===== config.mk =====
export PLATFORM = asap7
export DESIGN_NAME = mips_cpu_hilo_mult_ctrl_flat
export DESIGN_NICKNAME = d
export VERILOG_FILES = /design/src/rtl/mips_cpu_hilo_mult_ctrl_if.sv /design/src/rtl/mips_cpu_hilo_mult_ctrl.sv /design/src/flat_wrapper.sv
export SDC_FILE = /design/constraint.sdc
export NUM_CORES = 1
export LEC_CHECK = 0
export ABC_AREA = 1
export BUFFER_PORTS_ARGS = -buffer_cell BUFx2_ASAP7_75t_R
export CAP_MARGIN = 20
export CORE_AREA = 1 1 18.9 19.1
export CORNER = WC
export DETAILED_ROUTE_END_ITERATION = 12
export DIE_AREA = 0 0 19.9 20.1
export PLACE_DENSITY = 0.69
export SETUP_SLACK_MARGIN = 50.0
export SKIP_LAST_GASP = 1
export SLEW_MARGIN = 20
export SYNTH_ARGS = -nofsm -noshare
export SYNTH_HDL_FRONTEND = slang
export SYNTH_SLANG_ARGS = --single-unit

===== constraint.sdc =====
# times in ps, capacitances in fF
create_clock -name clk -period 410 [get_ports clk]
set_input_delay 82 -clock clk [delete_from_list [all_inputs] [get_ports clk]]
set_output_delay 82 -clock clk [all_outputs]
set_load 1 [all_outputs]

===== src/rtl/mips_cpu_hilo_mult_ctrl_if.sv =====
// Execute-stage / multiplier bundle for the HI/LO multiply sequencer.
// The slave modport is the sequencer; the master side is its environment.
interface mips_cpu_hilo_mult_ctrl_if;
    logic        op_valid;
    logic [1:0]  op_code;
    logic [31:0] rs_data;
    logic [31:0] rt_data;
    logic        read_hi;
    logic        read_lo;
    logic        stall;
    logic        busy;
    logic [31:0] hi;
    logic [31:0] lo;
    logic [31:0] mul_a;
    logic [31:0] mul_b;
    logic        mul_sign;
    logic [63:0] mul_product;

    modport master (
        output op_valid, op_code, rs_data, rt_data, read_hi, read_lo, mul_product,
        input  stall, busy, hi, lo, mul_a, mul_b, mul_sign
    );

    modport slave (
        input  op_valid, op_code, rs_data, rt_data, read_hi, read_lo, mul_product,
        output stall, busy, hi, lo, mul_a, mul_b, mul_sign
    );
endinterface


===== src/rtl/mips_cpu_hilo_mult_ctrl.sv =====
// HI/LO register owner and sequencer for a fixed-latency external multiplier.
// Operands are held for the whole run; the product lands in HI/LO on the last RUN edge.
module mips_cpu_hilo_mult_ctrl #(
    parameter int unsigned MUL_LATENCY = 2
) (
    input  logic                       clk,
    input  logic                       reset_n,
    mips_cpu_hilo_mult_ctrl_if.slave   bus
);
    typedef enum logic [0:0] {
        ST_IDLE = 1'b0,
        ST_RUN  = 1'b1
    } state_t;

    localparam logic [3:0] LAT_C = 4'(MUL_LATENCY);

    state_t      state_q, state_d;
    logic [3:0]  cnt_q, cnt_d;
    logic        busy_q, busy_d;
    logic [31:0] hi_q, hi_d;
    logic [31:0] lo_q, lo_d;
    logic [31:0] mul_a_q, mul_a_d;
    logic [31:0] mul_b_q, mul_b_d;
    logic        mul_sign_q, mul_sign_d;
    logic        stall_s;

    // State and datapath registers.
    always_ff @(posedge clk or negedge reset_n) begin
        if (!reset_n) begin
            state_q    <= ST_IDLE;
            cnt_q      <= 4'd0;
            busy_q     <= 1'b0;
            hi_q       <= 32'd0;
            lo_q       <= 32'd0;
            mul_a_q    <= 32'd0;
            mul_b_q    <= 32'd0;
            mul_sign_q <= 1'b0;
        end else begin
            state_q    <= state_d;
            cnt_q      <= cnt_d;
            busy_q     <= busy_d;
            hi_q       <= hi_d;
            lo_q       <= lo_d;
            mul_a_q    <= mul_a_d;
            mul_b_q    <= mul_b_d;
            mul_sign_q <= mul_sign_d;
        end
    end

    // Next-state: accept ops in IDLE, count down in RUN and write back the product.
    always_comb begin
        state_d    = state_q;
        cnt_d      = cnt_q;
        busy_d     = busy_q;
        hi_d       = hi_q;
        lo_d       = lo_q;
        mul_a_d    = mul_a_q;
        mul_b_d    = mul_b_q;
        mul_sign_d = mul_sign_q;
        case (state_q)
            ST_IDLE: begin
                if (bus.op_valid) begin
                    case (bus.op_code)
                        2'b00, 2'b01: begin
                            mul_a_d    = bus.rs_data;
                            mul_b_d    = bus.rt_data;
                            mul_sign_d = (bus.op_code == 2'b00);
                            cnt_d      = LAT_C;
                            busy_d     = 1'b1;
                            state_d    = ST_RUN;
                        end
                        2'b10:   hi_d = bus.rs_data;
                        2'b11:   lo_d = bus.rs_data;
                        default: state_d = ST_IDLE;
                    endcase
                end else begin
                    state_d = ST_IDLE;
                end
            end
            ST_RUN: begin
                cnt_d = cnt_q - 4'd1;
                // A zero count can only come from corruption; finish rather than wrap.
                if (cnt_q <= 4'd1) begin
                    hi_d    = bus.mul_product[63:32];
                    lo_d    = bus.mul_product[31:0];
                    busy_d  = 1'b0;
                    cnt_d   = 4'd0;
                    state_d = ST_IDLE;
                end else begin
                    busy_d = 1'b1;
                end
            end
            default: begin
                state_d = ST_IDLE;
                cnt_d   = 4'd0;
                busy_d  = 1'b0;
            end
        endcase
    end

    // HI/LO are stale for every RUN cycle, so any consumer or new op must wait.
    always_comb begin
        stall_s = busy_q & (bus.op_valid | bus.read_hi | bus.read_lo);
    end

    assign bus.stall    = stall_s;
    assign bus.busy     = busy_q;
    assign bus.hi       = hi_q;
    assign bus.lo       = lo_q;
    assign bus.mul_a    = mul_a_q;
    assign bus.mul_b    = mul_b_q;
    assign bus.mul_sign = mul_sign_q;
endmodule


===== src/flat_wrapper.sv =====
// flat-port wrapper written by rule: the top's interface ports become plain ports
module mips_cpu_hilo_mult_ctrl_flat 
#(
    parameter int unsigned MUL_LATENCY = 2
)
  (clk, reset_n, bus_op_valid, bus_op_code, bus_rs_data, bus_rt_data, bus_read_hi, bus_read_lo, bus_mul_product, bus_stall, bus_busy, bus_hi, bus_lo, bus_mul_a, bus_mul_b, bus_mul_sign);
  mips_cpu_hilo_mult_ctrl_if bus_i ();
  input  logic clk;
  input  logic reset_n;
  input wire logic [$bits(bus_i.op_valid)-1:0] bus_op_valid;
  input wire logic [$bits(bus_i.op_code)-1:0] bus_op_code;
  input wire logic [$bits(bus_i.rs_data)-1:0] bus_rs_data;
  input wire logic [$bits(bus_i.rt_data)-1:0] bus_rt_data;
  input wire logic [$bits(bus_i.read_hi)-1:0] bus_read_hi;
  input wire logic [$bits(bus_i.read_lo)-1:0] bus_read_lo;
  input wire logic [$bits(bus_i.mul_product)-1:0] bus_mul_product;
  output wire logic [$bits(bus_i.stall)-1:0] bus_stall;
  output wire logic [$bits(bus_i.busy)-1:0] bus_busy;
  output wire logic [$bits(bus_i.hi)-1:0] bus_hi;
  output wire logic [$bits(bus_i.lo)-1:0] bus_lo;
  output wire logic [$bits(bus_i.mul_a)-1:0] bus_mul_a;
  output wire logic [$bits(bus_i.mul_b)-1:0] bus_mul_b;
  output wire logic [$bits(bus_i.mul_sign)-1:0] bus_mul_sign;
  assign bus_i.op_valid = bus_op_valid;
  assign bus_i.op_code = bus_op_code;
  assign bus_i.rs_data = bus_rs_data;
  assign bus_i.rt_data = bus_rt_data;
  assign bus_i.read_hi = bus_read_hi;
  assign bus_i.read_lo = bus_read_lo;
  assign bus_i.mul_product = bus_mul_product;
  assign bus_stall = bus_i.stall;
  assign bus_busy = bus_i.busy;
  assign bus_hi = bus_i.hi;
  assign bus_lo = bus_i.lo;
  assign bus_mul_a = bus_i.mul_a;
  assign bus_mul_b = bus_i.mul_b;
  assign bus_mul_sign = bus_i.mul_sign;
  mips_cpu_hilo_mult_ctrl #(.MUL_LATENCY(MUL_LATENCY)) u_core (.clk(clk), .reset_n(reset_n), .bus(bus_i));
endmodule

===== asap7_excerpts/config.mk =====
# Excerpt of asap7/config.mk
# The design's config.mk overrides what is set with ?=.
export DONT_USE_CELLS          = *x1p*_ASAP7* *xp*_ASAP7*
export DONT_USE_CELLS          += SDF* ICG*
export MIN_ROUTING_LAYER       ?= M2
export MIN_CLK_ROUTING_LAYER   ?= M4
export MAX_ROUTING_LAYER       ?= M7

===== asap7_excerpts/tech.lef =====
# Excerpt of asap7/lef/asap7_tech_1x_201209.lef
LAYER M2
  TYPE ROUTING ;
  DIRECTION HORIZONTAL ;
  WIDTH 0.018 ;
  PITCH 0.045 0.036 ;
END M2
LAYER M3
  TYPE ROUTING ;
  DIRECTION VERTICAL ;
  PITCH 0.036 ;
  WIDTH 0.018 ;
END M3
LAYER M4
  TYPE ROUTING ;
  DIRECTION HORIZONTAL ;
  PITCH 0.048 ;
  WIDTH 0.024 ;
END M4
LAYER M5
  TYPE ROUTING ;
  DIRECTION VERTICAL ;
  PITCH 0.048 ;
  WIDTH 0.024 ;
END M5
LAYER M6
  TYPE ROUTING ;
  DIRECTION HORIZONTAL ;
  PITCH 0.064 ;
  WIDTH 0.032 ;
END M6
LAYER M7
  TYPE ROUTING ;
  DIRECTION VERTICAL ;
  PITCH 0.064 ;
  WIDTH 0.032 ;
  TYPE ROUTING ;
  DIRECTION VERTICAL ;
END M7
# Excerpt of asap7/lef/asap7sc7p5t_28_R_1x_220121a.lef
SITE asap7sc7p5t
  CLASS CORE ;
  SIZE 0.054 BY 0.270 ;
END asap7sc7p5t

===== asap7_excerpts/setRC.tcl =====
# Excerpt of asap7/setRC.tcl
# Resistance in kohm and capacitance in fF, per um of wire. Final timing uses extracted values instead.
set_layer_rc -layer M2 -resistance 4.62311E-02 -capacitance 1.84542E-01
set_layer_rc -layer M3 -resistance 3.63251E-02 -capacitance 1.53955E-01
set_layer_rc -layer M4 -resistance 2.03083E-02 -capacitance 1.89434E-01
set_layer_rc -layer M5 -resistance 1.93005E-02 -capacitance 1.71593E-01
set_layer_rc -layer M6 -resistance 1.18619E-02 -capacitance 1.76146E-01
set_layer_rc -layer M7 -resistance 1.25311E-02 -capacitance 1.47030E-01
set_wire_rc -signal -resistance 3.23151E-02 -capacitance 1.73323E-01
set_wire_rc -clock -resistance 5.13971E-02 -capacitance 1.44549E-01

===== asap7_excerpts/cells.lib =====
/* Excerpt of the cell library that the flow read, with its values unchanged. Cells: for some kinds
   of gate, the type with the most total area after synthesis of run 1. Some cells of the worst
   setup path after layout of run 1 are included. Some of that path's arcs have their delay table,
   with only the index points near the path's slews and loads. Where several tables fit an arc's
   edges, the slowest sets its delay; tables that set no delay on this path are left out. Further
   tables are examples, with their first few index points only. Units and nominal conditions, the
   same in each file, are given once. Other cells, attributes and tables are omitted. */
/* asap7/lib/NLDM/asap7sc7p5t_INVBUF_RVT_SS_nldm_220122.lib.gz */
library (asap7sc7p5t_INVBUF_RVT_SS_nldm_211120) {
  delay_model : table_lookup;
  capacitive_load_unit (1,ff);
  leakage_power_unit : "1pW";
  time_unit : "1ps";
  voltage_unit : "1V";
  input_threshold_pct_fall : 50;
  input_threshold_pct_rise : 50;
  nom_temperature : 100;
  nom_voltage : 0.63;
  output_threshold_pct_fall : 50;
  output_threshold_pct_rise : 50;
  slew_lower_threshold_pct_fall : 10;
  slew_lower_threshold_pct_rise : 10;
  slew_upper_threshold_pct_fall : 90;
  slew_upper_threshold_pct_rise : 90;
  operating_conditions (PVT_0P63V_100C) {
    process : 1;
    temperature : 100;
    voltage : 0.63;
  }
  lu_table_template (delay_template_7x7_x1) {
    variable_1 : input_net_transition;
    variable_2 : total_output_net_capacitance;
  }
  cell (BUFx12f_ASAP7_75t_R) {
    area : 0.26244;
    pin (Y) {
      direction : output;
      function : "A";
      max_capacitance : 368.64;
      timing () {
        related_pin : "A";
        timing_sense : positive_unate;
        timing_type : combinational;
        cell_rise (delay_template_7x7_x1) {
          index_1 ("10, 20");
          index_2 ("5.76, 11.52, 23.04");
          values ( \
            "22.8209, 26.7596, 33.6961", \
            "26.4584, 30.3715, 37.3318" \
          );
        }
      }
    }
    pin (A) {
      direction : input;
      capacitance : 2.17579;
      rise_capacitance : 2.17579;
      fall_capacitance : 2.17482;
    }
  }
  cell (BUFx6f_ASAP7_75t_R) {
    area : 0.1458;
    pin (Y) {
      direction : output;
      function : "A";
      max_capacitance : 184.32;
      timing () {
        related_pin : "A";
        timing_sense : positive_unate;
        timing_type : combinational;
        cell_rise (delay_template_7x7_x1) {
          index_1 ("20, 40, 80");
          index_2 ("2.88, 5.76");
          values ( \
            "26.0903, 29.8465", \
            "32.6793, 36.4116", \
            "41.9632, 45.89" \
          );
        }
      }
    }
    pin (A) {
      direction : input;
      capacitance : 1.11924;
      rise_capacitance : 1.11924;
      fall_capacitance : 1.11802;
    }
  }
}
/* asap7/lib/NLDM/asap7sc7p5t_OA_RVT_SS_nldm_211120.lib.gz */
library (asap7sc7p5t_OA_RVT_SS_nldm_211120) {
  lu_table_template (delay_template_7x7_x1) {
    variable_1 : input_net_transition;
    variable_2 : total_output_net_capacitance;
  }
  cell (OAI21x1_ASAP7_75t_R) {
    area : 0.11664;
    leakage_power () {
      value : 1909.21;
    }
    pin (Y) {
      direction : output;
      function : "(!A1 * !A2) + (!B)";
      max_capacitance : 46.08;
      timing () {
        related_pin : "B";
        timing_sense : negative_unate;
        timing_type : combinational;
        when : "(!A1 * A2)";
        cell_fall (delay_template_7x7_x1) {
          index_1 ("10, 20");
          index_2 ("2.88, 5.76");
          values ( \
            "22.6897, 35.372", \
            "26.0018, 38.6751" \
          );
        }
      }
    }
    pin (A1) {
      direction : input;
      capacitance : 1.02824;
      rise_capacitance : 1.02824;
      fall_capacitance : 1.01848;
    }
    pin (A2) {
      direction : input;
      capacitance : 0.874367;
      rise_capacitance : 0.874367;
      fall_capacitance : 0.872499;
    }
    pin (B) {
      direction : input;
      capacitance : 1.16756;
      rise_capacitance : 1.16664;
      fall_capacitance : 1.16756;
    }
  }
}
/* asap7/lib/NLDM/asap7sc7p5t_SEQ_RVT_SS_nldm_220123.lib */
library (asap7sc7p5t_SEQ_RVT_SS_nldm_220123) {
  lu_table_template (delay_template_7x7) {
    variable_1 : input_net_transition;
    variable_2 : total_output_net_capacitance;
  }
  power_lut_template (passive_power_template_7x1) {
    variable_1 : input_transition_time;
  }
  cell (DFFASRHQNx1_ASAP7_75t_R) {
    area : 0.37908;
    leakage_power () {
      value : 4004.39;
    }
    pin (QN) {
      direction : output;
      function : "IQN";
      max_capacitance : 46.08;
      timing () {
        related_pin : "CLK";
        timing_sense : non_unate;
        timing_type : rising_edge;
        cell_rise (delay_template_7x7) {
          index_1 ("20, 40");
          index_2 ("1.44, 2.88, 5.76");
          values ( \
            "89.1247, 102.605, 124.919", \
            "96.0466, 109.524, 131.846" \
          );
        }
      }
    }
    pin (CLK) {
      direction : input;
      capacitance : 0.433982;
      rise_capacitance : 0.433982;
      fall_capacitance : 0.433396;
      internal_power () {
        when : "(!D * !RESETN * !SETN * !QN)";
        rise_power (passive_power_template_7x1) {
          index_1 ("5, 10");
          values ( \
            "0.212268, 0.210696" \
          );
        }
      }
    }
    pin (D) {
      direction : input;
      capacitance : 0.527811;
      rise_capacitance : 0.527811;
      fall_capacitance : 0.521693;
    }
    pin (RESETN) {
      direction : input;
      capacitance : 0.704025;
      rise_capacitance : 0.704025;
      fall_capacitance : 0.701066;
    }
    pin (SETN) {
      direction : input;
      capacitance : 1.02641;
      rise_capacitance : 1.02641;
      fall_capacitance : 1.0259;
    }
    ff (IQN,IQNN) {
      clear : "!SETN";
      clocked_on : "CLK";
      next_state : "!D";
      preset : "!RESETN";
    }
  }
}
/* asap7/lib/NLDM/asap7sc7p5t_SIMPLE_RVT_SS_nldm_211120.lib.gz */
library (asap7sc7p5t_SIMPLE_RVT_SS_nldm_211120) {
  lu_table_template (delay_template_7x7_x1) {
    variable_1 : input_net_transition;
    variable_2 : total_output_net_capacitance;
  }
  cell (NAND2x1_ASAP7_75t_R) {
    area : 0.08748;
    leakage_power () {
      value : 1019.9;
    }
    pin (Y) {
      direction : output;
      function : "(!A) + (!B)";
      max_capacitance : 46.08;
      timing () {
        related_pin : "B";
        timing_sense : negative_unate;
        timing_type : combinational;
        cell_rise (delay_template_7x7_x1) {
          index_1 ("5, 10, 20, 40");
          index_2 ("0.72, 1.44, 2.88");
          values ( \
            "12.3744, 17.2705, 26.6898", \
            "13.9611, 18.9133, 28.3629", \
            "17.548, 22.3197, 31.8669", \
            "23.1055, 29.3877, 39.2225" \
          );
        }
      }
    }
    pin (A) {
      direction : input;
      capacitance : 0.924899;
      rise_capacitance : 0.924899;
      fall_capacitance : 0.89242;
    }
    pin (B) {
      direction : input;
      capacitance : 0.924444;
      rise_capacitance : 0.924352;
      fall_capacitance : 0.924444;
    }
  }
}

Yosys cells after proc, flatten, opt, wreduce, memory -nomap -nowiden --
Index checks and enable logic that the tools add are counted.
Storage, ports and cells: register bits 135, output and inout bits 131, input bits 135
Operators by class: bitwise gates (word level) 4, $add $sub $neg 1, multiplexer cells 19, reduce and logical (&&, ||, !) cells 6, magnitude comparators 1, eq/ne operators 8
Operators with widths (number):
- $mux W32 | 6
- $pmux W32 S2 | 2
- $mux W4 | 3
- $ne A2 B2 Y1 const B | 5
- $reduce_and A3 Y1 | 3
- $pmux W4 S2 | 1
- $mux W1 | 5
- $eq A2 B2 Y1 const B | 2
- $le A4 B1 Y1 const B | 1
- $pmux W1 S2 | 2
- $sub A4 B1 Y4 const B | 1
- $eq A2 B1 Y1 const B | 1
- $logic_not A2 Y1 | 1
- $or A1 B1 Y1 | 2
- $reduce_and A2 Y1 | 1
- $reduce_or A2 Y1 | 1
- $and A1 B1 Y1 | 1
- $not A1 Y1 | 1

Longest topological paths before layout --
Gate-level depths: netlist of run 1.
depth after elaboration 5, mapped depth 7

Worst setup path after synthesis of run 1 --
OpenSTA, ideal clock, no wires.
path type reg-to-reg, start reg u_core.state_q, end reg u_core.hi_q[22], in the netlist u_core.bus.hi[22], required time 373.6 ps, setup time 36.4 ps, period minus slack after synthesis 367.7 ps, arrival time 331.3 ps, path buffers 2, slack 42.3 ps, stages on the path, launching flop included 8, cells stage by stage DFFASRHQNx1 -> BUFx4f -> INVx4 -> OAI21x1 -> INVx2 -> BUFx2 -> OAI21x1 -> NAND2x1
Between the ends: word-level cells in the longest chain between the ends 3, elaborated cells on any way between the ends 6, classes of those cells 3 x eq/ne; 1 x mux; 1 x bitwise; 1 x reduce/logical
Ends and longest elaborated chain:
- start: declaration | line mips_cpu_hilo_mult_ctrl.sv:17 | state_t state_q, state_d;
- start signal: assignment | line mips_cpu_hilo_mult_ctrl.sv:39 | state_q <= state_d;
- $not A1 Y1 (no source line)
- $ne A2 B2 Y1 (no source line)
- $reduce_and A3 Y1 (no source line)
- end signal: assignment | line mips_cpu_hilo_mult_ctrl.sv:42 | hi_q <= hi_d;
- end: declaration | line mips_cpu_hilo_mult_ctrl.sv:20 | logic [31:0] hi_q, hi_d;
Several ways; a longest one is shown, not always the timed one. A chain may end at the register's enable or synchronous reset.

Worst setup path after layout of run 1 --
start reg u_core.state_q, end reg u_core.lo_q[5], in the netlist u_core.bus.lo[5]
Between the ends: word-level cells in the longest chain between the ends 3, elaborated cells on any way between the ends 6, classes of those cells 3 x eq/ne; 1 x mux; 1 x bitwise; 1 x reduce/logical
Ends and longest elaborated chain:
- $not A1 Y1 (no source line)
- $ne A2 B2 Y1 (no source line)
- $reduce_and A3 Y1 (no source line)
- end signal: assignment | line mips_cpu_hilo_mult_ctrl.sv:43 | lo_q <= lo_d;
- end: declaration | line mips_cpu_hilo_mult_ctrl.sv:21 | logic [31:0] lo_q, lo_d;
Several ways; a longest one is shown, not always the timed one.

The excerpt's cells in the synthesized netlist of run 1 --
Instances and area:
- DFFASRHQNx1 | number 135, area 51.176 µm²
- OAI21x1 | number 101, area 11.781 µm²
- NAND2x1 | number 134, area 11.722 µm²
- BUFx6f | number 1, area 0.146 µm²
- other types (19) | number 459, area 35.998 µm²
- total | number 830, area 110.823 µm²

Cell delays on the worst setup path of the routed design of run 1 --
With extracted wires. A load is pins plus wire; the timer also models wire resistance, so a delay can differ from the table's value at that load.
Launch: path type reg-to-reg, launch clock arrival 124.9 ps
Arc by arc:
- DFFASRHQNx1 | pins CLK -> QN, edge in and out rise -> rise, wire delay to the input 0.0 ps, input transition 23.1 ps, load capacitance 2.13 fF, arc delay 96.5 ps
- BUFx3 | pins A -> Y, edge in and out rise -> rise, wire delay to the input 0.2 ps, input transition 52.1 ps, load capacitance 3.79 fF, arc delay 42.5 ps
- BUFx6f | pins A -> Y, edge in and out rise -> rise, wire delay to the input 0.5 ps, input transition 25.7 ps, load capacitance 2.28 fF, arc delay 27.2 ps
- BUFx12f | pins A -> Y, edge in and out rise -> rise, wire delay to the input 0.2 ps, input transition 12.0 ps, load capacitance 6.83 fF, arc delay 24.1 ps
- OAI21x1 | pins B -> Y, edge in and out rise -> fall, wire delay to the input 0.4 ps, input transition 15.5 ps, load capacitance 2.97 fF, arc delay 24.8 ps
- NAND2x2 | pins A -> Y, edge in and out fall -> rise, wire delay to the input 0.2 ps, input transition 36.8 ps, load capacitance 4.98 fF, arc delay 38.1 ps
- BUFx6f | pins A -> Y, edge in and out rise -> rise, wire delay to the input 0.3 ps, input transition 55.1 ps, load capacitance 4.90 fF, arc delay 38.7 ps
- BUFx12f | pins A -> Y, edge in and out rise -> rise, wire delay to the input 0.3 ps, input transition 19.5 ps, load capacitance 14.44 fF, arc delay 28.5 ps
- NAND2x2 | pins B -> Y, edge in and out rise -> fall, wire delay to the input 7.9 ps, input transition 36.2 ps, load capacitance 0.94 fF, arc delay 15.4 ps
- NAND2x1 | pins B -> Y, edge in and out fall -> rise, wire delay to the input 0.0 ps, input transition 15.7 ps, load capacitance 0.59 fF, arc delay 15.1 ps
At the end point: arrival time 485.9 ps, required time 500.9 ps, slack 15.0 ps

==> results.py, run 1 <==
metrics = {
    "timing": {
        "hold_ws_ps": 3.81,
        "setup_viol": 0,
        "layout_min_cycle_time_ps": 395,
        "finalHoldViolCount": 0,
        "maxSlewViolCount": 0,
        "slew_headroom_pct": 56.6,
        "fin_tns_setup_ps": 0,
        "max_freq_mhz": 2530,
        "tightest_slew_ps": 139,
        "clock_skew_ps": 7.95,
        "finalCritPeriodShare_pct": 96.3,
        "rsz0062_at_grt": "true",
    },
    "die": {
        "core_sq_um": 319,
        "die-area_sq_um": 400,
        "start_util_pct": 34.8,
        "row_count": 66,
        "ios": 266,
        "die_w_um": 19.9,
        "die_h_um": 20.1,
    },
    "cells_and_area": {
        "layout_commonest_cell": "BUFx2",
        "fillCellCount": 1543,
        "nets": 1644,
        "utilization_pct": 57.3,
        "mostFrequentLayoutCells": "BUFx2, INVx1, DFFASRHQNx1, TIEHIx1, BUFx3",
        "area.growth.synth_to_final_pct": 64.7,
        "fin_cells": 1654,
        "drive_gt1_share_pct": 49.3,
        "diodes": 0,
    },
    "worst_setup_path": {
        "ff2ff_path_depth": 9,
        "crit_type": "flop to flop",
        "cp_cell_sequence": "BUFx3, BUFx6f, BUFx12f, OAI21x1, NAND2x2, BUFx6f, BUFx12f, NAND2x2, NAND2x1",
        "slowest_delay_ps": 97,
        "crit_required_ps": 501,
        "critPathLaunchType": "flop",
        "cp_max_fo": 6,
        "cp_top_family": "buffers and inverters",
        "arrival_ps": 486,
        "slowest_stage": "DFFASRHQNx1",
        "worstSetupPathDepth": 9,
        "endpoint_kind": "flop",
        "path_buf_inv": 5,
    },
    "synth": {
        "yosysWarnings": 1,
        "synth_compound_area_share_pct": 16.3,
        "synth_cells": 830,
        "synth_comb_area_leader": "simple AND/OR/NAND/NOR gates",
        "synthSimpleGateAreaFrac_pct": 25.7,
        "synth_xor_area_share_pct": 0.289,
        "synth_seq_cells": 135,
        "seq_area_frac_synth_pct": 46.2,
        "avgSynthCellArea_sq_um": 0.134,
        "synthAdderAreaFrac_pct": 0,
        "ys_types": 23,
        "yosys.area.top_type_share_pct": 46.2,
        "yosys-top-cells-area": "DFFASRHQNx1, OAI21x1, NAND2x1, NAND3x1, INVx1",
        "syn-cell-area_sq_um": 111,
        "synth_area_leader_cell": "DFFASRHQNx1",
    },
    "pwr": {
        "vdd.ir_drop.worst_mv": 4.91,
        "cellPowerDensity_nw_per_um2": 13400,
        "p_leak_nw": 2000,
        "p_total_mw": 2.45,
    },
    "cts": {
        "cts_tree": "built",
        "numCtsBuffers": 17,
        "cts.sinks": 135,
        "ctsLongestPathBuffers": 2,
        "clk_pin_slew_ps": 23,
        "htree_levels": 4,
        "clockRootBuffer": "BUFx4",
        "clock_latency_ps": 125,
    },
    "grt": {
        "grt_overflow": 0,
        "grt_max_degree": 43,
        "grt_pass1_wl_um": 4520,
        "grt_pass1_vias": 8757,
        "groute.usage.overall_pct": 9.01,
    },
    "placed_design": {
        "io_buffers": 265,
        "gp_congestion": 0.557,
        "dp_hpwl_um": 2050,
        "dp.cells": 1347,
    },
    "detailed_routing": {
        "drt_iter0_markers": 162,
        "drt-m2-wl_um": 1120,
        "routed_via_density": 5.99,
        "wl_m3_um": 1720,
        "antenna_left": 0,
        "drc": 0,
        "wl_um": 3380,
        "drt_pass1_iterations": 4,
        "vias": 9904,
        "wire_per_inst_um": 2.04,
        "m4_length_um": 365,
    },
    "run": {
        "cap_viol_max_count": 0,
    },
    "run_status": {
        "status": "completed",
    },
    "min_path": {
        "hold_path_class": "input pin to async pin",
    },
}
[logic make-up (layout without fill, tap and decap cells)]
kind of cell | Yosys count | count (layout)
buffers and inverters | 250 | 808
flip-flops | 135 | 135
XOR/XNOR | 2 | 2
other | 1 | 135
AO/OA/AOI/OAI | 171 | 171
AND/OR/NAND/NOR | 271 | 271
[synth_stat cells, drive strengths merged]
| cell | count |
|---|---|
| BUF | 48 |
| AOI211 | 1 |
| NAND2 | 135 |
| NOR2 | 70 |
| NAND3 | 64 |
| OR3 | 1 |
| OAI22 | 1 |
| DFFASRHQN | 135 |
| AOI21 | 1 |
| TIEHI | 1 |
| XOR2 | 2 |
| AO21 | 67 |
| OAI21 | 101 |
| INV | 202 |
| AND2 | 1 |
[what timing repair did]
action	in CTS	in global routing
hold endpoints to repair	104	0
hold buffers	66	0
endpoints found under the setup margin	174	264
setup buffers	81	98
gates cloned	9	21
pin swaps	13	52
[worst register-to-register path, stage by stage, from the launching register on]
cell	delay, ps
DFFASRHQNx1	97
BUFx3	43
BUFx6f	28
BUFx12f	24
OAI21x1	25
NAND2x2	38
BUFx6f	39
BUFx12f	29
NAND2x2	23
NAND2x1	15
[worst paths after layout]
| kind | start | endpoint | slack (ps) |
|---|---|---|---|
| max | u_core.state_q$_DFF_PN0_ | u_core.bus.lo[5]$_DFFE_PN0P_ | 15 |
| min | reset_n | u_core.bus.mul_a[15]$_DFFE_PN0P_ | 4 |
| max reg2reg | u_core.state_q$_DFF_PN0_ | u_core.bus.lo[5]$_DFFE_PN0P_ | 15 |
| min reg2reg | u_core.cnt_q[3]$_DFFE_PN0P_ | u_core.cnt_q[3]$_DFFE_PN0P_ | 86 |
| max in group asynchronous | reset_n | u_core.bus.mul_a[5]$_DFFE_PN0P_ | 338 |
| min in group clk | bus_op_code[0] | u_core.bus.mul_sign$_DFFE_PN0P_ | 10 |
[per-stage QoR]
| stage | setup slack [ps] | cell area (sq um) |
|---|---|---|
| 2_1_floorplan | 53.1 | 117 |
| 3_3_place_gp | 11.5 | 140 |
| 3_5_place_dp | 7.28 | 140 |
| 4_1_cts | 7.96 | 160 |
| 5_1_grt | 6.81 | 183 |
| 6_report | 15.0 | 183 |
[layer usage]
metal | part of all wire [%] | track usage [%] | vias to the layer above
M7 | 0 | 0 | -
M6 | 0 | 0 | 0
M5 | 4.9 | 3.52 | 0
M4 | 11 | 3.25 | 173
M3 | 51 | 18.2 | 673
M2 | 33 | 19.2 | 5357
M1 | - | - | 3701
[area by class of cell]
type                       instances  area [sq um]  share of cell area [%]
tie                              135          5.90                    3.23
tap                              132          3.85                    2.11
clock inverter                    10          1.01                   0.551
sequential                       135          51.2                    28.0
multi-input combinational        444          52.9                    29.0
inverter                         202          9.61                    5.26
timing repair buffer             574          53.8                    29.5
clock buffer                      22          4.36                    2.39
[sequential cells by signal (all words and copies together), names as in the netlist]
signal	flops
u_core.bus.busy	1
u_core.bus.hi	32
u_core.bus.lo	32
u_core.bus.mul_a	32
u_core.bus.mul_b	32
u_core.bus.mul_sign	1
u_core.cnt_q	4
u_core.state_q	1
[where the power goes]
part	leakage, nW	total, mW	switching (mW)	internal (mW)
Sequential	310	0.575	0.0730	0.502
Combinational	1580	1.55	0.760	0.793
Clock	107	0.321	0.137	0.185
No activity file was read; power rests on OpenSTA's default activity.
==> run 2: changes to the inputs <==
--- a/config.mk
+++ b/config.mk
@@ -8,11 +8,11 @@
 export ABC_AREA = 1
 export BUFFER_PORTS_ARGS = -buffer_cell BUFx2_ASAP7_75t_R
 export CAP_MARGIN = 20
-export CORE_AREA = 1 1 18.9 19.1
+export CORE_AREA = 1 1 17.8 18
 export CORNER = WC
 export DETAILED_ROUTE_END_ITERATION = 12
-export DIE_AREA = 0 0 19.9 20.1
-export PLACE_DENSITY = 0.69
+export DIE_AREA = 0 0 18.8 19
+export PLACE_DENSITY = 0.75
 export SETUP_SLACK_MARGIN = 50.0
 export SKIP_LAST_GASP = 1
 export SLEW_MARGIN = 20
==> run 2 against run 1 <==
  * Power decreased by 7.3%
  * Global-route usage increased by 0.77 points
  * Sequential power about the same
  * Clock power decreased by 2%
  * Design area decreased by 5.0%
  * Core utilization increased by 4.6 points
  * Worst setup slack improved by 4.3 ps
  * Critical path depth decreased by 6
  * Clock-buffer cell count increased by 1
  * Hold slack improved by 3.1 ps
  * Maximum frequency increased by 1.1%
  * Critical path type is now flop to output port
  * Largest power group unchanged
==> results.py, run 2 (same netlist as run 1, synthesis figures left out) <==
metrics = {
    "run_status": {
        "status": "completed",
    },
    "min_path": {
        "hold_path_class": "input pin to flop",
        "hold_path_end": "u_core.bus.mul_sign$_DFFE_PN0P_",
        "hp-start": "bus_op_code[0]",
        "holdPathStages": 3,
    },
    "timing": {
        "slew_headroom_pct": 51.2,
        "finalCritPeriodShare_pct": 95.3,
        "setup_viol": 0,
        "finalHoldViolCount": 0,
        "fin_tns_setup_ps": 0,
        "tightest_slew_ps": 156,
        "max_freq_mhz": 2560,
        "layout_min_cycle_time_ps": 391,
        "rsz0062_at_grt": "true",
        "clock_skew_ps": 8.22,
        "maxSlewViolCount": 0,
    },
    "cts": {
        "ctsLongestPathBuffers": 2,
        "clock_latency_ps": 124,
        "clockRootBuffer": "BUFx4",
        "numCtsBuffers": 17,
        "htree_levels": 4,
        "cts.sinks": 135,
        "cts_tree": "built",
        "clk_pin_slew_ps": 24,
    },
    "worst_setup_path": {
        "critPathLaunchType": "flop",
        "slowest_delay_ps": 102,
        "path_buf_inv": 2,
        "slowest_stage": "DFFASRHQNx1",
        "cp_max_fo": 2,
        "cp_cell_sequence": "INVx2, AND2x2, BUFx3",
        "regToRegStartpoint": "u_core.state_q$_DFF_PN0_",
        "cp_top_family": "flip-flops",
        "rrSetupSlack_ps": 39,
        "r2r-end": "u_core.bus.mul_b[7]$_DFFE_PN0P_",
        "crit_required_ps": 328,
        "arrival_ps": 309,
        "endpoint_kind": "output port",
        "ff2ff_path_depth": 8,
        "crit_type": "flop to output port",
    },
    "pwr": {
        "switching_share_pct": 39.7,
        "internal_power_mw": 1.37,
        "p_seq_share_pct": 25.4,
        "p_leak_nw": 1810,
        "cellPowerDensity_nw_per_um2": 13100,
        "clock_power_share_pct": 13.8,
        "vdd.ir_drop.worst_mv": 4.89,
        "p_comb_share_pct": 60.8,
        "p_sw_uw": 901,
    },
    "placed_design": {
        "dp_hpwl_um": 2210,
        "gp_congestion": 0.561,
        "io_buffers": 265,
    },
    "grt": {
        "grt_overflow": 0,
        "busiest_layer": "M2",
        "m3_usage_pct": 18.9,
        "grt_pass1_wl_um": 4360,
        "grt_pass1_vias": 8402,
        "grt_use_m4_pct": 3.68,
        "groute.usage.overall_pct": 9.78,
        "grt_max_degree": 59,
        "m2_usage_pct": 21.1,
    },
    "detailed_routing": {
        "routed_via_density": 5.98,
        "wire_per_inst_um": 2.02,
        "drt_iter0_markers": 182,
        "vias": 9579,
        "wl_um": 3240,
        "drc": 0,
        "drt_pass1_iterations": 6,
        "antenna_left": 0,
    },
    "die": {
        "die_h_um": 19,
        "die-area_sq_um": 357,
        "core_sq_um": 280,
        "die_w_um": 18.8,
        "start_util_pct": 39.5,
        "ios": 266,
        "row_count": 62,
    },
    "cells_and_area": {
        "nets": 1600,
        "drive_gt1_share_pct": 45.0,
        "diodes": 0,
        "mostFrequentLayoutCells": "BUFx2, INVx1, DFFASRHQNx1, TIEHIx1, BUFx3",
        "layout_commonest_cell": "BUFx2",
        "utilization_pct": 61.9,
        "area.growth.synth_to_final_pct": 56.5,
    },
    "run": {
        "cap_viol_max_count": 0,
    },
}
[run 2: layout make-up]
class	count	area [sq um]
clock inverters	8	0.714
tie cells	135	5.90
repair buffers	530	47.5
inverters	202	9.54
fillers	1299	107
well taps	124	3.62
clock buffers	23	4.53
flip-flops and latches	135	51.2
multi-input cells	444	50.4
[run 2: routing by layer]
| layer | part of all wire (%) | wire length (um) |
|---|---|---|
| M2 | 32 | 1030 |
| M3 | 50 | 1620 |
| M4 | 11 | 372 |
| M5 | 6.6 | 213 |
| M6 | 0 | 0 |
| M7 | 0 | 0 |
[run 2: power by group through the flow]
| stage | Clock (mW) | Sequential [mW] | Combinational, mW |
|---|---|---|---|
| floorplan | 0 | 0.571 | 0.716 |
| global placement | 0 | 0.577 | 0.972 |
| detailed placement | 0 | 0.579 | 0.979 |
| CTS | 0.314 | 0.575 | 1.08 |
| global route | 0.325 | 0.584 | 1.44 |
| finish | 0.313 | 0.577 | 1.38 |
[run 2: stage by stage]
step           setup WS (ps)  power, mW  cells  hold WS (ps)  cell area (sq um)
5_1_grt                 7.71       2.35   1601          1.45                173
4_1_cts                 19.1       1.97   1479          4.15                155
6_report                19.3       2.27   1601          6.94                173
2_1_floorplan           53.1       1.29    964          53.8                117
3_3_place_gp            21.7       1.55   1344          83.0                140
3_5_place_dp            16.9       1.56   1344          84.5                140
[run 2: worst max-delay path by stage]
stage	from	endpoint	slack [ps]	cells past startpoint
6_report	u_core.bus.busy$_DFFE_PN0P_	bus_stall	19	3
5_1_grt	u_core.bus.busy$_DFFE_PN0P_	bus_stall	8	3
4_1_cts	u_core.bus.busy$_DFFE_PN0P_	bus_stall	19	3
2_1_floorplan	u_core.state_q$_DFF_PN0_	u_core.bus.lo[11]$_DFFE_PN0P_	53	7
3_5_place_dp	u_core.state_q$_DFF_PN0_	u_core.bus.hi[6]$_DFFE_PN0P_	17	6
3_3_place_gp	u_core.state_q$_DFF_PN0_	u_core.bus.hi[10]$_DFFE_PN0P_	22	6
[run 2: timing repair]
action,CTS,global route
gates resized for setup,94,226
setup endpoints to repair,183,244
hold buffers,67,0
gates cloned,3,18
setup buffers,34,104
pin swaps,3,15
hold endpoints to repair,123,0
[run 2: worst min-delay path, cell delays in order]
cell and delay [ps]:
BUFx2 25, INVx1 15, AO21x1 31
==> run 3: changes to the inputs <==
--- a/config.mk
+++ b/config.mk
@@ -8,11 +8,13 @@
 export ABC_AREA = 1
 export BUFFER_PORTS_ARGS = -buffer_cell BUFx2_ASAP7_75t_R
 export CAP_MARGIN = 20
+export CELL_PAD_IN_SITES_DETAIL_PLACEMENT = 0
+export CELL_PAD_IN_SITES_GLOBAL_PLACEMENT = 1
 export CORE_AREA = 1 1 17.8 18
 export CORNER = WC
 export DETAILED_ROUTE_END_ITERATION = 12
 export DIE_AREA = 0 0 18.8 19
-export PLACE_DENSITY = 0.75
+export PLACE_DENSITY = 0.9
 export SETUP_SLACK_MARGIN = 50.0
 export SKIP_LAST_GASP = 1
 export SLEW_MARGIN = 20
==> run 3 against run 2 <==
  * Sequential power down 0.7%
  * Worst setup slack lost 0.83 ps
  * Clock skew shrank 0.81 ps
  * First-iteration DRC count is 1.1% lower
  * Combinational power grew 5%
  * Die area is the same
  * Maximum frequency fell by 0.21%
  * Design area barely moved
  * Flip-flop and latch count is the same
  * Global-route usage is 0.29 points lower
==> results.py, run 3 (same netlist as run 1, synthesis figures left out) <==
metrics = {
    "run_status": {
        "status": "completed",
    },
    "detailed_routing": {
        "wl_um": 3080,
        "wire_per_inst_um": 1.93,
        "drt_pass1_iterations": 4,
        "vias": 9426,
        "wl_m3_um": 1510,
        "m4_length_um": 333,
        "drc": 0,
        "routed_via_density": 5.89,
        "drt_iter0_markers": 180,
        "antenna_left": 0,
        "drt-m2-wl_um": 1070,
    },
    "grt": {
        "grt_pass1_vias": 8463,
        "grt_pass1_wl_um": 4300,
        "groute.usage.overall_pct": 9.49,
        "grt_overflow": 0,
        "grt_max_degree": 46,
    },
    "worst_setup_path": {
        "cp_max_fo": 2,
        "crit_required_ps": 328,
        "slowest_stage": "DFFASRHQNx1",
        "arrival_ps": 309,
        "slowest_delay_ps": 96,
        "cp_cell_sequence": "INVx1, AND2x2, BUFx3",
        "endpoint_kind": "output port",
        "critPathLaunchType": "flop",
        "crit_type": "flop to output port",
        "cp_top_family": "flip-flops",
        "regToRegStartpoint": "u_core.state_q$_DFF_PN0_",
        "path_buf_inv": 2,
        "critPathLaunch": "u_core.bus.busy$_DFFE_PN0P_",
    },
    "placed_design": {
        "dp_hpwl_um": 2000,
        "gp_congestion": 0.542,
        "io_buffers": 265,
    },
    "timing": {
        "clock_skew_ps": 7.41,
        "maxSlewViolCount": 0,
        "rsz0062_at_grt": "true",
        "finalCritPeriodShare_pct": 95.5,
        "layout_min_cycle_time_ps": 391,
        "setup_viol": 0,
        "max_freq_mhz": 2550,
        "tightest_slew_ps": 127,
        "finalHoldViolCount": 0,
        "slew_headroom_pct": 60.2,
        "fin_tns_setup_ps": 0,
    },
    "cts": {
        "ctsLongestPathBuffers": 2,
        "clockRootBuffer": "BUFx4",
        "clk_pin_slew_ps": 24,
        "clock_latency_ps": 125,
        "htree_levels": 4,
        "cts.sinks": 135,
        "numCtsBuffers": 17,
        "cts_tree": "built",
    },
    "die": {
        "start_util_pct": 39.5,
        "die_w_um": 18.8,
        "ios": 266,
        "row_count": 62,
        "die_h_um": 19,
        "core_sq_um": 280,
        "die-area_sq_um": 357,
    },
    "cells_and_area": {
        "area.growth.synth_to_final_pct": 56.5,
        "multi_input_area_sq_um": 50.1,
        "fillCellCount": 1389,
        "register_area_sq_um": 51.2,
        "diodes": 0,
        "layout_commonest_cell": "BUFx2",
        "mostFrequentLayoutCells": "BUFx2, INVx1, DFFASRHQNx1, TIEHIx1, BUFx3",
        "drive_gt1_share_pct": 44.6,
        "nets": 1598,
    },
    "pwr": {
        "p_leak_nw": 1790,
        "p_total_mw": 2.33,
        "vdd.ir_drop.worst_mv": 4.58,
        "cellPowerDensity_nw_per_um2": 13400,
    },
    "min_path": {
        "hold_path_class": "input pin to flop",
        "hp-start": "bus_op_code[0]",
    },
    "run": {
        "cap_viol_max_count": 0,
    },
}
[run 3: what timing repair did]
action | 4_1_cts | 5_1_grt
pin swaps | 0 | 16
endpoints found under the hold margin | 114 | 0
gates cloned | 2 | 22
setup buffers | 35 | 105
hold buffers | 68 | 0
setup endpoints to repair | 134 | 210
[run 3: path summary, 6_finish.rpt]
path,endpoint,cells past startpoint,slack [ps]
hold / removal,u_core.bus.mul_sign$_DFFE_PN0P_,3,7
setup / recovery,bus_stall,3,19
setup reg to reg,u_core.bus.lo[28]$_DFFE_PN0P_,9,35
min in group asynchronous,u_core.bus.hi[3]$_DFFE_PN0P_,4,22
max in group asynchronous,u_core.bus.mul_a[6]$_DFFE_PN0P_,5,280
hold reg to reg,u_core.cnt_q[3]$_DFFE_PN0P_,1,85
[run 3: final cells by class]
| class | instances | area share (%) |
|---|---|---|
| clock inverters | 9 | 0.446 |
| well taps | 124 | 2.09 |
| tie cells | 135 | 3.41 |
| multi-input cells | 444 | 28.9 |
| flip-flops and latches | 135 | 29.5 |
| inverters | 202 | 5.57 |
| repair buffers | 528 | 27.6 |
| clock buffers | 23 | 2.48 |
[run 3: where the power goes]
part | internal [mW] | leakage (nW) | switching (mW)
registers | 0.502 | 310 | 0.0713
logic | 0.734 | 1380 | 0.713
clock network | 0.177 | 99.8 | 0.129
total | 1.41 | 1790 | 0.913
[run 3: per-layer routing]
| layer | vias up | track usage, % |
|---|---|---|
| M1 | 3611 | - |
| M6 | 0 | 0 |
| M7 | - | 0 |
| M2 | 4998 | 20.9 |
| M3 | 649 | 18.6 |
| M5 | 2 | 4.03 |
| M4 | 166 | 3.25 |
[run 3: worst min-delay path, delay by kind of cell]
kind | cells | cell delay, ps
AOI/OAI and AO/OA | 1 | 31
buffers and inverters | 2 | 40
[run 3: stage by stage]
| step | instance area [sq um] | hold slack [ps] | setup slack [ps] | instances | util, % |
|---|---|---|---|---|---|
| 3_3_place_gp | 140 | 82.2 | 17.6 | 1336 | 49.8 |
| 5_1_grt | 173 | 0.803 | 0.620 | 1600 | 61.9 |
| 4_1_cts | 154 | 4.51 | 8.94 | 1473 | 54.9 |
| 3_5_place_dp | 140 | 85.0 | 11.0 | 1336 | 49.8 |
| 6_report | 173 | 7.02 | 18.5 | 1600 | 61.9 |
| 2_1_floorplan | 117 | 53.8 | 53.1 | 964 | - |
